## src/rtl/clct_lut_fetch.sv

```systemverilog
// Request/response front end for the dual-port pattern lookup ROM: queues CLCT candidates, issues up to two
// lookups per cycle, realigns ROM data with side info and drains results in order. Optional macro: CLCT_LUT_STATS_EN.
module clct_lut_fetch #(
  parameter int MXPIDB = 4,
  parameter int MXCCB  = 8,
  parameter int MXADRB = 12,
  parameter int MXDATB = 9,
  parameter int MXKHSB = 8,
  parameter int DEPTH  = 4
) (
  input  logic              clock_i,
  input  logic              reset_n_i,
  input  logic              in_valid_i,
  output logic              in_ready_o,
  input  logic [MXPIDB-1:0] in_pid_i,
  input  logic [MXCCB-1:0]  in_ccode_i,
  input  logic [MXKHSB-1:0] in_khs_i,
  output logic [MXADRB-1:0] rom_adr0_o,
  output logic [MXADRB-1:0] rom_adr1_o,
  input  logic [MXDATB-1:0] rom_rd0_i,
  input  logic [MXDATB-1:0] rom_rd1_i,
  output logic              out_valid_o,
  input  logic              out_ready_i,
  output logic [MXPIDB-1:0] out_pid_o,
  output logic [MXKHSB-1:0] out_khs_o,
  output logic [MXDATB-1:0] out_lut_o
`ifdef CLCT_LUT_STATS_EN
  ,
  output logic [15:0]       lookup_count_o,
  output logic [15:0]       stall_count_o
`endif
);

  localparam int PW = (DEPTH > 1) ? $clog2(DEPTH) : 1;
  localparam int CW = PW + 1;

  logic [MXPIDB-1:0] fifo_pid_q [DEPTH];
  logic [MXCCB-1:0]  fifo_cc_q  [DEPTH];
  logic [MXKHSB-1:0] fifo_khs_q [DEPTH];
  logic [PW-1:0]     fifo_wr_q, fifo_rd_q, fifo_rd1;
  logic [CW-1:0]     fifo_cnt_q, fifo_cnt_d;

  logic [MXPIDB-1:0] ob_pid_q [DEPTH];
  logic [MXKHSB-1:0] ob_khs_q [DEPTH];
  logic [MXDATB-1:0] ob_lut_q [DEPTH];
  logic [PW-1:0]     ob_wr_q, ob_rd_q, ob_wr1;
  logic [CW-1:0]     ob_cnt_q, ob_cnt_d;

  logic [CW-1:0]     credit_q, credit_d;
  logic              v0_q, v1_q;
  logic [MXPIDB-1:0] pid0_q, pid1_q;
  logic [MXKHSB-1:0] khs0_q, khs1_q;

  logic              push, pop_out;
  logic [1:0]        n_issue;

  always_comb begin
    in_ready_o = reset_n_i && (fifo_cnt_q != CW'(DEPTH));
    push       = in_valid_i && in_ready_o;
    out_valid_o = (ob_cnt_q != '0);
    pop_out    = out_valid_o && out_ready_i;
    fifo_rd1   = fifo_rd_q + PW'(1);
    ob_wr1     = ob_wr_q + PW'(1);
    n_issue    = 2'd0;
    if (reset_n_i) begin
      if (fifo_cnt_q >= CW'(2) && credit_q >= CW'(2)) n_issue = 2'd2;
      else if (fifo_cnt_q != '0 && credit_q != '0)    n_issue = 2'd1;
    end
    rom_adr0_o = (n_issue != 2'd0) ? {fifo_pid_q[fifo_rd_q], fifo_cc_q[fifo_rd_q]} : '0;
    rom_adr1_o = (n_issue == 2'd2) ? {fifo_pid_q[fifo_rd1], fifo_cc_q[fifo_rd1]} : '0;
    fifo_cnt_d = fifo_cnt_q + CW'(push) - CW'(n_issue);
    credit_d   = credit_q - CW'(n_issue) + CW'(pop_out);
    ob_cnt_d   = ob_cnt_q + CW'(v0_q) + CW'(v1_q) - CW'(pop_out);
    out_pid_o  = out_valid_o ? ob_pid_q[ob_rd_q] : '0;
    out_khs_o  = out_valid_o ? ob_khs_q[ob_rd_q] : '0;
    out_lut_o  = out_valid_o ? ob_lut_q[ob_rd_q] : '0;
  end

  // Payload storage carries no reset; occupancy counts alone decide what is live.
  always_ff @(posedge clock_i) begin
    if (push) begin
      fifo_pid_q[fifo_wr_q] <= in_pid_i;
      fifo_cc_q[fifo_wr_q]  <= in_ccode_i;
      fifo_khs_q[fifo_wr_q] <= in_khs_i;
    end
    if (v0_q) begin
      ob_pid_q[ob_wr_q] <= pid0_q;
      ob_khs_q[ob_wr_q] <= khs0_q;
      ob_lut_q[ob_wr_q] <= rom_rd0_i;
    end
    if (v1_q) begin
      ob_pid_q[ob_wr1] <= pid1_q;
      ob_khs_q[ob_wr1] <= khs1_q;
      ob_lut_q[ob_wr1] <= rom_rd1_i;
    end
  end

  always_ff @(posedge clock_i) begin
    if (!reset_n_i) begin
      fifo_wr_q  <= '0;
      fifo_rd_q  <= '0;
      fifo_cnt_q <= '0;
      ob_wr_q    <= '0;
      ob_rd_q    <= '0;
      ob_cnt_q   <= '0;
      credit_q   <= CW'(DEPTH);
      v0_q       <= 1'b0;
      v1_q       <= 1'b0;
      pid0_q     <= '0;
      pid1_q     <= '0;
      khs0_q     <= '0;
      khs1_q     <= '0;
    end else begin
      if (push) fifo_wr_q <= fifo_wr_q + PW'(1);
      fifo_rd_q  <= fifo_rd_q + PW'(n_issue);
      fifo_cnt_q <= fifo_cnt_d;
      credit_q   <= credit_d;
      ob_wr_q    <= ob_wr_q + PW'(v0_q) + PW'(v1_q);
      if (pop_out) ob_rd_q <= ob_rd_q + PW'(1);
      ob_cnt_q   <= ob_cnt_d;
      // Side info rides alongside the ROM's one-cycle read register.
      v0_q       <= (n_issue != 2'd0);
      v1_q       <= (n_issue == 2'd2);
      pid0_q     <= fifo_pid_q[fifo_rd_q];
      khs0_q     <= fifo_khs_q[fifo_rd_q];
      pid1_q     <= fifo_pid_q[fifo_rd1];
      khs1_q     <= fifo_khs_q[fifo_rd1];
    end
  end

`ifdef CLCT_LUT_STATS_EN
  logic [15:0] lookup_q, lookup_d, stall_q, stall_d;
  logic [16:0] lookup_sum;

  always_comb begin
    lookup_sum = {1'b0, lookup_q} + 17'(n_issue);
    lookup_d   = lookup_sum[16] ? 16'hFFFF : lookup_sum[15:0];
    stall_d    = stall_q;
    if (out_valid_o && !out_ready_i && stall_q != 16'hFFFF) stall_d = stall_q + 16'd1;
  end

  always_ff @(posedge clock_i) begin
    if (!reset_n_i) begin
      lookup_q <= '0;
      stall_q  <= '0;
    end else begin
      lookup_q <= lookup_d;
      stall_q  <= stall_d;
    end
  end

  assign lookup_count_o = lookup_q;
  assign stall_count_o  = stall_q;
`endif

endmodule

```

## config.mk

```make
export PLATFORM = ihp-sg13g2
export DESIGN_NAME = clct_lut_fetch
export DESIGN_NICKNAME = d
export VERILOG_FILES = /design/src/rtl/clct_lut_fetch.sv
export SDC_FILE = /design/constraint.sdc
export NUM_CORES = 1
export LEC_CHECK = 0
export ABC_AREA = 1
export BUFFER_PORTS_ARGS = -buffer_cell sg13g2_buf_2
export CAP_MARGIN = 40
export CELL_PAD_IN_SITES_DETAIL_PLACEMENT = 1
export CELL_PAD_IN_SITES_GLOBAL_PLACEMENT = 1
export CORE_MARGIN = 20
export CORE_UTILIZATION = 51
export DETAILED_ROUTE_END_ITERATION = 8
export PLACE_DENSITY = 0.95
export SYNTH_ARGS = -nofsm -noshare
export SYNTH_HDL_FRONTEND = slang
export SYNTH_SLANG_ARGS = --single-unit
```

## constraint.sdc

```tcl
create_clock -name clock_i -period 2.3 [get_ports clock_i]
set_clock_uncertainty 0.05 [all_clocks]
set_input_delay 0.345 -clock clock_i [delete_from_list [all_inputs] [get_ports clock_i]]
set_output_delay 0.345 -clock clock_i [all_outputs]
set_load 0.05 [all_outputs]
```

==> flow_metrics.env, run 1 <==
export IMPL_outcome="finished clean"
export IMPL_start_kind="register"
export IMPL_wl_per_cell_um=29.7
export IMPL_hold_viol_final=0
export IMPL_cpPeakStageDelay_ps=320
export IMPL_cp_slowest_cell="nor2_1"
export IMPL_hpwlAfterDp_um=35500
export IMPL_p_leak_nw=824
export IMPL_yosysSeqAreaShare_pct=51.7
export IMPL_finalCritPeriodShare_pct=91.8
export IMPL_start_util_pct=52.2
export IMPL_wl_metal2_um=28500
export IMPL_die_x_um=237
export IMPL_p_per_area_mw_per_mm2=652
export IMPL_path_clk_slew_ps=30
export IMPL_reg2reg_to="ob_khs_q[0][0]"
export IMPL_cts_path_max_buffers=3
export IMPL_worstHoldPathCells=3
export IMPL_cts_sinks=209
export IMPL_synth_cells=1334
export IMPL_rsz0062_at_grt="false"
export IMPL_drc_errors=0
export IMPL_maxSlewViolCount=0
export IMPL_setup_viol=0
export IMPL_firstDrtPassIters=4
export IMPL_antenna_found_initial=0
export IMPL_fin_cells=1691
export IMPL_synth_warnings=1
export IMPL_finalCriticalPeriod_ps=2110
export IMPL_crit_top_cell="nor2_1"
export IMPL_dp_slack_ps=434
export IMPL_grt_pass1_wl_um=77300
export IMPL_post_cts_setup_buffers=0
export IMPL_cts_root_buf="buf_8"
export IMPL_layout_nets=1732
export IMPL_cts_resized=0
export IMPL_die_h_um=237
export IMPL_worst_slack_ps=188
export IMPL_hold_start="reset_n_i"
export IMPL_layout_common_cells="245 x o21ai_1, 209 x dfrbpq_1, 209 x tiehi"
export IMPL_metal3_length_um=18700
export IMPL_synth_top_cell_by_area="dfrbpq_1"
export IMPL_antenna_cells=0
export IMPL_synth_area_top_cells="dfrbpq_1 52%, o21ai_1 11%, a21oi_1 6.6%"
export IMPL_route_metal4_wl_um=3110
export IMPL_dr_total_vias=10600
export IMPL_hold_path_class="in -> reg"
export IMPL_top_layer_used="Metal4"
export IMPL_r2r_slack_ps=490
export IMPL_dp_cells=1656
export IMPL_hold_path_end="fifo_cnt_q[2]"
export IMPL_r2r_cells=8
export IMPL_required_ps=1900
export IMPL_power_total_mw=15.3
export IMPL_slew_headroom_pct=80.9
export IMPL_synth_top_area_share_pct=51.7
export IMPL_vias_per_cell=6.26
export IMPL_worstMarginPinSlew_ps=478
export IMPL_synth_cell_types=30
export IMPL_numCtsBuffers=32
export IMPL_path_cells="buf_1 > nor2_1 > buf_1 > nor2_1 > a221oi_1 > nor2_1 > buf_2"
export IMPL_place_congestion=0.490
export IMPL_finalWirelength_um=50300
export IMPL_syn_area_mm2=0.0198
export IMPL_drv_fanout=0
export IMPL_drtIter0Drc=886
export IMPL_cp_arrival_ps=1720
export IMPL_layout_cells_most_common="o21ai_1"
export IMPL_cts_tree="done"
export IMPL_r2r_start="ob_wr_q[0]"
export IMPL_grt_start_max_net_pins=9
export IMPL_dieArea_mm2=0.0562
export IMPL_area_delta_synth_final_pct=18.8
export IMPL_core_area_mm2=0.0379
export IMPL_pin_count=89
export IMPL_holdBufCountCts=0
export IMPL_drive_gt1_share_pct=9.76
export IMPL_path_max_fanout=8
export IMPL_fmax_mhz=473
export IMPL_drv_cap=0
export IMPL_insertion_delay_ps=310
export IMPL_crit_type="reg -> out"
export IMPL_tns_ps=0
export IMPL_crit_path_end_kind="output port"
export IMPL_io_buffers=88
export IMPL_ant_nets=0
export IMPL_grt_pass1_vias=10600
export IMPL_avgSynthCellArea_um2=14.8
export IMPL_peakVddDrop_v=0.0178
export IMPL_ys_ff_latch=209
export IMPL_tap_cells=0
export IMPL_placementRows=51
export IMPL_track_usage_pct=11.7
export IMPL_overflow=0
export IMPL_htree_levels=2
[how the worst max path moves through the flow]
| stage | start | slack, ps | end | cells after the start |
|---|---|---|---|---|
| 2_1_floorplan | reset_n_i | 670 | rom_adr0_o[3] | 8 |
| 3_3_place_gp | reset_n_i | 510 | rom_adr0_o[5] | 8 |
| 3_5_place_dp | reset_n_i | 430 | rom_adr0_o[2] | 8 |
| 4_1_cts | fifo_rd_q[0] | 180 | rom_adr1_o[10] | 7 |
| 5_1_grt | fifo_rd_q[0] | 30 | rom_adr1_o[10] | 7 |
| 6_report | fifo_rd_q[0] | 190 | rom_adr1_o[10] | 7 |
[flip-flops by register name, indices dropped and copies added, names as in the netlist, 2 cells and up, named ones only]
register and flops:
khs0_q 8, fifo_cc_q 32, fifo_pid_q 16, ob_cnt_q 3
fifo_rd_q 2, ob_lut_q 36, credit_q 3, fifo_cnt_q 3
ob_rd_q 2, ob_khs_q 32, pid1_q 4, khs1_q 8
fifo_khs_q 32, pid0_q 4, ob_pid_q 16, fifo_wr_q 2
ob_wr_q 2
[power by group]
group / internal [mW] / switching (mW)
Combinational: 1.42 / 3.29
Clock: 1.98 / 1.10
Sequential: 6.91 / 0.635
Total: 10.3 / 5.03
[cell families (layout without fill, tap and decap cells)]
logic type	count (synthesis)	after routing	synth area share, %
AOI/OAI and AO/OA	448	448	21.7
and+or+nand+nor	398	398	16.2
buffers and inverters	267	416	9.51
DFF	209	209	51.7
xor gates and xnor gates	11	11	0.806
other	1	209	0.0366
[synthesized netlist by cell type]
cell and count:
nand3b_1 1, tiehi 1, nand2b_2 1, nand2_2 11, nor3_2 1, nand2b_1 30
buf_4 4, inv_1 159, inv_2 7, nor3_1 10, a22oi_1 19, nand3_1 69
a21oi_1 145, xnor2_1 8, buf_1 43, buf_8 7, buf_2 44, inv_4 3
a221oi_1 32, nor2_1 80, o21ai_1 245, nand2_1 176, nor2_2 9, nor2b_2 2
a21o_1 3, dfrbpq_1 209, a21oi_2 4, xor2_1 3, and3_1 1, nor2b_1 7
[metal layers]
metal	track usage, %	vias up
Metal1	-	5101
Metal2	33.0	5014
Metal3	15.3	475
Metal4	0.617	0
Metal5	0	-
[final cells by class]
type,count,area [µm²]
Fill cell,2634,14400
Sequential cell,209,10200
Multi-Input combinational cell,857,7670
Timing Repair Buffer,212,1710
Tie cell,209,1520
Clock buffer,34,1430
Inverter,169,949
Clock inverter,1,5.44
[per-stage QoR]
stage	hold WS (ps)	instance area (µm²)	util (%)
2_1_floorplan	218	21300	-
3_3_place_gp	229	22100	58.2
3_5_place_dp	240	22100	58.2
4_1_cts	185	23500	62.0
5_1_grt	173	23500	62.0
6_report	200	23500	62.0
[critical path, delay by kind of cell (launching register included)]
kind	cells	cell delay [ps]
buf+inv	3	590
simple gates	3	480
flops	1	180
compound gates	1	150
Power figures use the tool's default switching activity.
==> inputs of run 2 (changes only) <==
Settings changed: ABC_CLOCK_PERIOD_IN_PS set to 2300, SETUP_SLACK_MARGIN set to 0.3.
==> run 2 against run 1 <==
  * Register-to-register slack better by 110 ps
  * Clock power about the same
  * Maximum frequency increased by 11%
  * Global-route usage is essentially flat
  * Critical path depth unchanged
  * Worst hold slack improved by 2.3 ps
  * Sequential power about the same
  * Count of clock-buffer cells in the layout is the same
  * Die area is the same
  * Routed wire length grew 3.3%
  * Utilization rose by 0.25 points
==> flow_metrics.env, run 2 (same netlist as run 1, synthesis figures left out) <==
export IMPL_finalCriticalPeriod_ps=1900
export IMPL_placementRows=51
export IMPL_cts_sinks=209
export IMPL_path_delay_family="buffers and inverters"
export IMPL_placed_cell_area_mm2=0.0221
export IMPL_cp_num_buf_inv=4
export IMPL_path_cells="buf_2 > buf_2 > buf_2 > o21ai_1 > a21o_1 > a21oi_1 > buf_2"
export IMPL_layout_nets=1737
export IMPL_hpwlAfterDp_um=35500
export IMPL_finalCritPeriodShare_pct=82.6
export IMPL_ant_nets=0
export IMPL_pin_count=89
export IMPL_cpPeakStageDelay_ps=260
export IMPL_drc_errors=0
export IMPL_drv_cap=0
export IMPL_cts_root_buf="buf_8"
export IMPL_rsz0062_at_grt="true"
export IMPL_numCtsBuffers=32
export IMPL_fmax_mhz=526
export IMPL_r2r_start="v1_q"
export IMPL_worstMarginPinSlew_ps=414
export IMPL_area_delta_synth_final_pct=19.3
export IMPL_cp_arrival_ps=1510
export IMPL_drtIter0Drc=939
export IMPL_slew_headroom_pct=83.5
export IMPL_hold_path_class="in -> reg"
export IMPL_start_util_pct=52.2
export IMPL_p_leak_nw=822
export IMPL_overflow=0
export IMPL_cp_slowest_cell="dfrbpq_1"
export IMPL_grt_start_max_net_pins=9
export IMPL_firstDrtPassIters=5
export IMPL_fin_cells=1696
export IMPL_cts_path_max_buffers=3
export IMPL_io_buffers=88
export IMPL_final_core_util_pct=62.3
export IMPL_path_clk_slew_ps=30
export IMPL_finalWirelength_um=51900
export IMPL_die_h_um=237
export IMPL_hold_start="reset_n_i"
export IMPL_outcome="finished clean"
export IMPL_hold_viol_final=0
export IMPL_core_area_mm2=0.0379
export IMPL_crit_path_end_kind="output port"
export IMPL_dieArea_mm2=0.0562
export IMPL_vias_per_cell=6.37
export IMPL_layout_common_cells="245 x o21ai_1, 209 x dfrbpq_1, 209 x tiehi"
export IMPL_peakVddDrop_v=0.0125
export IMPL_crit_type="reg -> out"
export IMPL_dr_total_vias=10800
export IMPL_antenna_cells=0
export IMPL_layout_cells_most_common="o21ai_1"
export IMPL_place_congestion=0.490
export IMPL_required_ps=1900
export IMPL_wl_per_cell_um=30.6
export IMPL_p_per_area_mw_per_mm2=654
export IMPL_grt_pass1_vias=10600
export IMPL_cts_tree="done"
export IMPL_die_x_um=237
export IMPL_maxSlewViolCount=0
export IMPL_multi_input_area_mm2=0.00769
export IMPL_insertion_delay_ps=310
export IMPL_tap_cells=0
export IMPL_hold_worst_slack_ps=202
export IMPL_holdBufCountCts=0
export IMPL_track_usage_pct=11.7
export IMPL_largest_reg_flops=36
export IMPL_setup_viol=0
export IMPL_tns_ps=0
export IMPL_crit_top_cell="buf_2"
export IMPL_htree_levels=2
export IMPL_fin_area_mm2=0.0236
export IMPL_drv_fanout=0
export IMPL_dp_cells=1656
export IMPL_regArea_mm2=0.0102
export IMPL_fillers=2614
export IMPL_start_kind="register"
export IMPL_top_register="ob_lut_q"
export IMPL_grt_pass1_wl_um=77400
export IMPL_antenna_found_initial=0
export IMPL_drive_gt1_share_pct=11.0
export IMPL_path_max_fanout=8
[run 2: cell count changes in the layout (fill, tap and decap cells not counted)]
cell	before	now
nor2_2	9	12
buf_2	92	107
buf_4	1	4
nor2_1	80	77
buf_1	119	106
[run 2: final timing paths]
path	depth (start not counted)	endpoint	slack (ps)
worst max-delay path	7	out_pid_o[0]	400
worst min-delay path	3	fifo_cnt_q[2]	200
worst max register to register	8	ob_pid_q[3][0]	600
worst min register to register	2	ob_lut_q[0][3]	250
[run 2: power by group]
group / internal, mW / switching (mW)
combinational: 1.47 / 3.33
clock: 1.98 / 1.12
sequential: 6.91 / 0.649
[run 2: cell type report]
class | count | share of cell area [%]
flip-flops and latches | 209 | 43.3
multi-input cells | 857 | 32.5
repair buffers | 217 | 7.61
tie cells | 209 | 6.42
clock buffers | 34 | 6.07
inverters | 169 | 4.02
clock inverters | 1 | 0.0230
[run 2: repair_timing]
action,CTS,global route
cloned,0,0
resized for setup,7,17
pin swaps,0,2
setup buffers,0,5
setup endpoints to repair,20,28
[run 2: per-layer routing]
| metal | track usage, % | vias to the layer above | part of all wire [%] | routed length [µm] |
|---|---|---|---|---|
| Metal1 | - | 5113 | - | - |
| Metal2 | 33.1 | 5112 | 55 | 28700 |
| Metal3 | 15.3 | 572 | 37 | 19100 |
| Metal4 | 0.617 | 4 | 7.9 | 4090 |
| Metal5 | 0 | - | 0.039 | 20 |
[run 2: through the flow]
step,power (mW),worst slack (ps)
floorplan,10.6,667
global placement,11.7,513
detailed placement,12.0,434
CTS,15.3,299
global route,16.1,293
finish,15.5,399
[run 2: worst reg2reg max path: stages, from the launching register on]
cell and delay [ps]:
dfrbpq_1 220, inv_1 100, nor2_2 140, a21oi_1 80
nor2_1 340, buf_2 240, buf_1 190, nand3_1 100
o21ai_1 80
==> inputs of run 3 (changes only) <==
Settings changed: ABC_CLOCK_PERIOD_IN_PS 2300 to 1800, CORE_UTILIZATION 51 to 48, PLACE_DENSITY 0.95 to 0.92.
Clock period 2.3 ns to 1.8 ns, I/O delays scaled along.
==> run 3 against run 2 <==
  * Worst hold slack got worse by 60 ps
  * Cell area rose by 12%
  * Flip-flop and latch count did not move
  * Clock power rose by 32%
  * Largest power group unchanged
  * Highest routed layer unchanged
==> flow_metrics.env, run 3 (same netlist as run 1, synthesis figures left out) <==
export IMPL_outcome="finished clean"
export IMPL_insertion_delay_ps=320
export IMPL_cp_arrival_ps=1870
export IMPL_crit_type="reg -> reg"
export IMPL_drc_errors=0
export IMPL_peakVddDrop_v=0.0222
export IMPL_dieArea_mm2=0.0591
export IMPL_p_per_area_mw_per_mm2=867
export IMPL_die_x_um=243
export IMPL_htree_levels=2
export IMPL_place_congestion=0.499
export IMPL_largest_reg_flops=36
export IMPL_crit_path_end_kind="register"
export IMPL_slew_headroom_pct=87.6
export IMPL_cts_root_buf="buf_8"
export IMPL_antenna_cells=0
export IMPL_io_buffers=88
export IMPL_grt_pass1_vias=11500
export IMPL_cts_tree="done"
export IMPL_cp_num_buf_inv=11
export IMPL_p_clk_share_pct=17.9
export IMPL_p_switching_mw=8.10
export IMPL_path_cells="inv_4 > nor2_2 > buf_8 > nor2_2 > a221oi_1 > buf_1 > buf_2 > buf_2 > buf_1 > buf_1 > buf_1 > buf_1 > buf_2 > buf_8 > nor2_2"
export IMPL_required_ps=1940
export IMPL_drive_gt1_share_pct=20.2
export IMPL_start_util_pct=48.8
export IMPL_fmax_mhz=578
export IMPL_cts_sinks=209
export IMPL_firstDrtPassIters=5
export IMPL_final_core_util_pct=65.2
export IMPL_layout_cells_most_common="o21ai_1"
export IMPL_pin_count=89
export IMPL_sequentialPowerShare_pct=43.0
export IMPL_p_int_mw=14.8
export IMPL_drv_fanout=0
export IMPL_drtIter0Drc=1316
export IMPL_power_total_mw=22.9
export IMPL_drv_cap=0
export IMPL_finalWirelength_um=70900
export IMPL_dr_total_vias=12700
export IMPL_holdBufCountCts=0
export IMPL_ant_nets=0
export IMPL_start_kind="register"
export IMPL_top_register="ob_lut_q"
export IMPL_layout_common_cells="245 x o21ai_1, 209 x tiehi, 197 x dfrbpq_1"
export IMPL_switching_share_pct=35.3
export IMPL_antenna_found_initial=0
export IMPL_vias_per_cell=7.05
export IMPL_maxSlewViolCount=0
export IMPL_p_leak_nw=859
export IMPL_hold_path_class="in -> reg"
export IMPL_grt_start_max_net_pins=9
export IMPL_wl_per_cell_um=39.2
export IMPL_finalCriticalPeriod_ps=1730
export IMPL_hold_viol_final=0
export IMPL_path_delay_family="buffers and inverters"
export IMPL_rsz0062_at_grt="true"
export IMPL_finalCritPeriodShare_pct=96.2
export IMPL_worstMarginPinSlew_ps=311
export IMPL_setup_viol=0
export IMPL_path_clk_slew_ps=30
export IMPL_cp_slowest_cell="dfrbpq_2"
export IMPL_overflow=0
export IMPL_cpPeakStageDelay_ps=240
export IMPL_tns_ps=0
export IMPL_path_max_fanout=6
export IMPL_crit_top_cell="buf_1"
export IMPL_track_usage_pct=13.1
export IMPL_cts_path_max_buffers=3
export IMPL_grt_pass1_wl_um=88900
export IMPL_core_area_mm2=0.0406
export IMPL_numCtsBuffers=32
export IMPL_placementRows=53
export IMPL_combPwrFrac_pct=39.2
export IMPL_hpwlAfterDp_um=37600
export IMPL_dp_slack_ps=210
export IMPL_worst_slack_ps=69.0
export IMPL_tap_cells=0
export IMPL_layout_nets=1850
export IMPL_area_delta_synth_final_pct=33.6
export IMPL_die_h_um=243
run 3: cell count changes in the layout (fill, tap and decap cells not counted), sizes merged:
cell | before | now
buf | 251 | 364
run 3: power by group through the flow:
stage / Combinational, mW / Clock [mW] / Sequential [mW]
after floorplan: 4.21 / 0 / 9.31
after global placement: 5.56 / 0 / 9.55
after detailed placement: 5.90 / 0 / 9.65
after CTS: 7.28 / 3.96 / 9.67
after global routing: 9.49 / 4.22 / 9.95
final: 8.98 / 4.10 / 9.86
run 3: final timing paths:
check	from	to	slack [ps]	depth (start not counted)
max	fifo_rd_q[1]	pid1_q[1]	70	15
min	rom_rd1_i[4]	ob_lut_q[2][4]	140	3
max reg2reg	fifo_rd_q[1]	pid1_q[1]	70	15
min reg2reg	ob_pid_q[3][1]	ob_pid_q[3][1]	250	2
run 3: repair_timing:
item                                    CTS  global route
setup buffers                            49            54
pin swaps                                25            74
endpoints found under the setup margin   65           190
gates resized for setup                 195           158
run 3: worst register-to-register path, delay by kind of cell, from the launching register on:
kind	cells	stage delay, ps
AOI/OAI and AO/OA	1	150
and+or+nand+nor	3	240
DFF	1	240
buffers and inverters	11	930
run 3: per-layer routing:
layer	track usage (%)	routed length [µm]	vias up
Metal1	-	-	5342
Metal2	37.1	37100	6361
Metal3	16.3	24100	1032
Metal4	1.59	9600	14
Metal5	0	101	-
run 3: stage by stage:
step | instances | area, µm² | hold WS, ps
floorplan | 1542 | 21300 | 218
global placement | 1671 | 22300 | 230
detailed placement | 1671 | 22300 | 235
CTS | 1755 | 25100 | 95.7
global route | 1809 | 26500 | 111
finish | 1809 | 26500 | 143
run 3: cell type report:
type	instances	area [µm²]
inverters	169	989
multi-input cells	857	8090
fillers	2663	14100
tie cells	209	1520
clock buffers	34	1430
repair buffers	330	4170
clock inverters	1	5.44
flip-flops and latches	209	10300
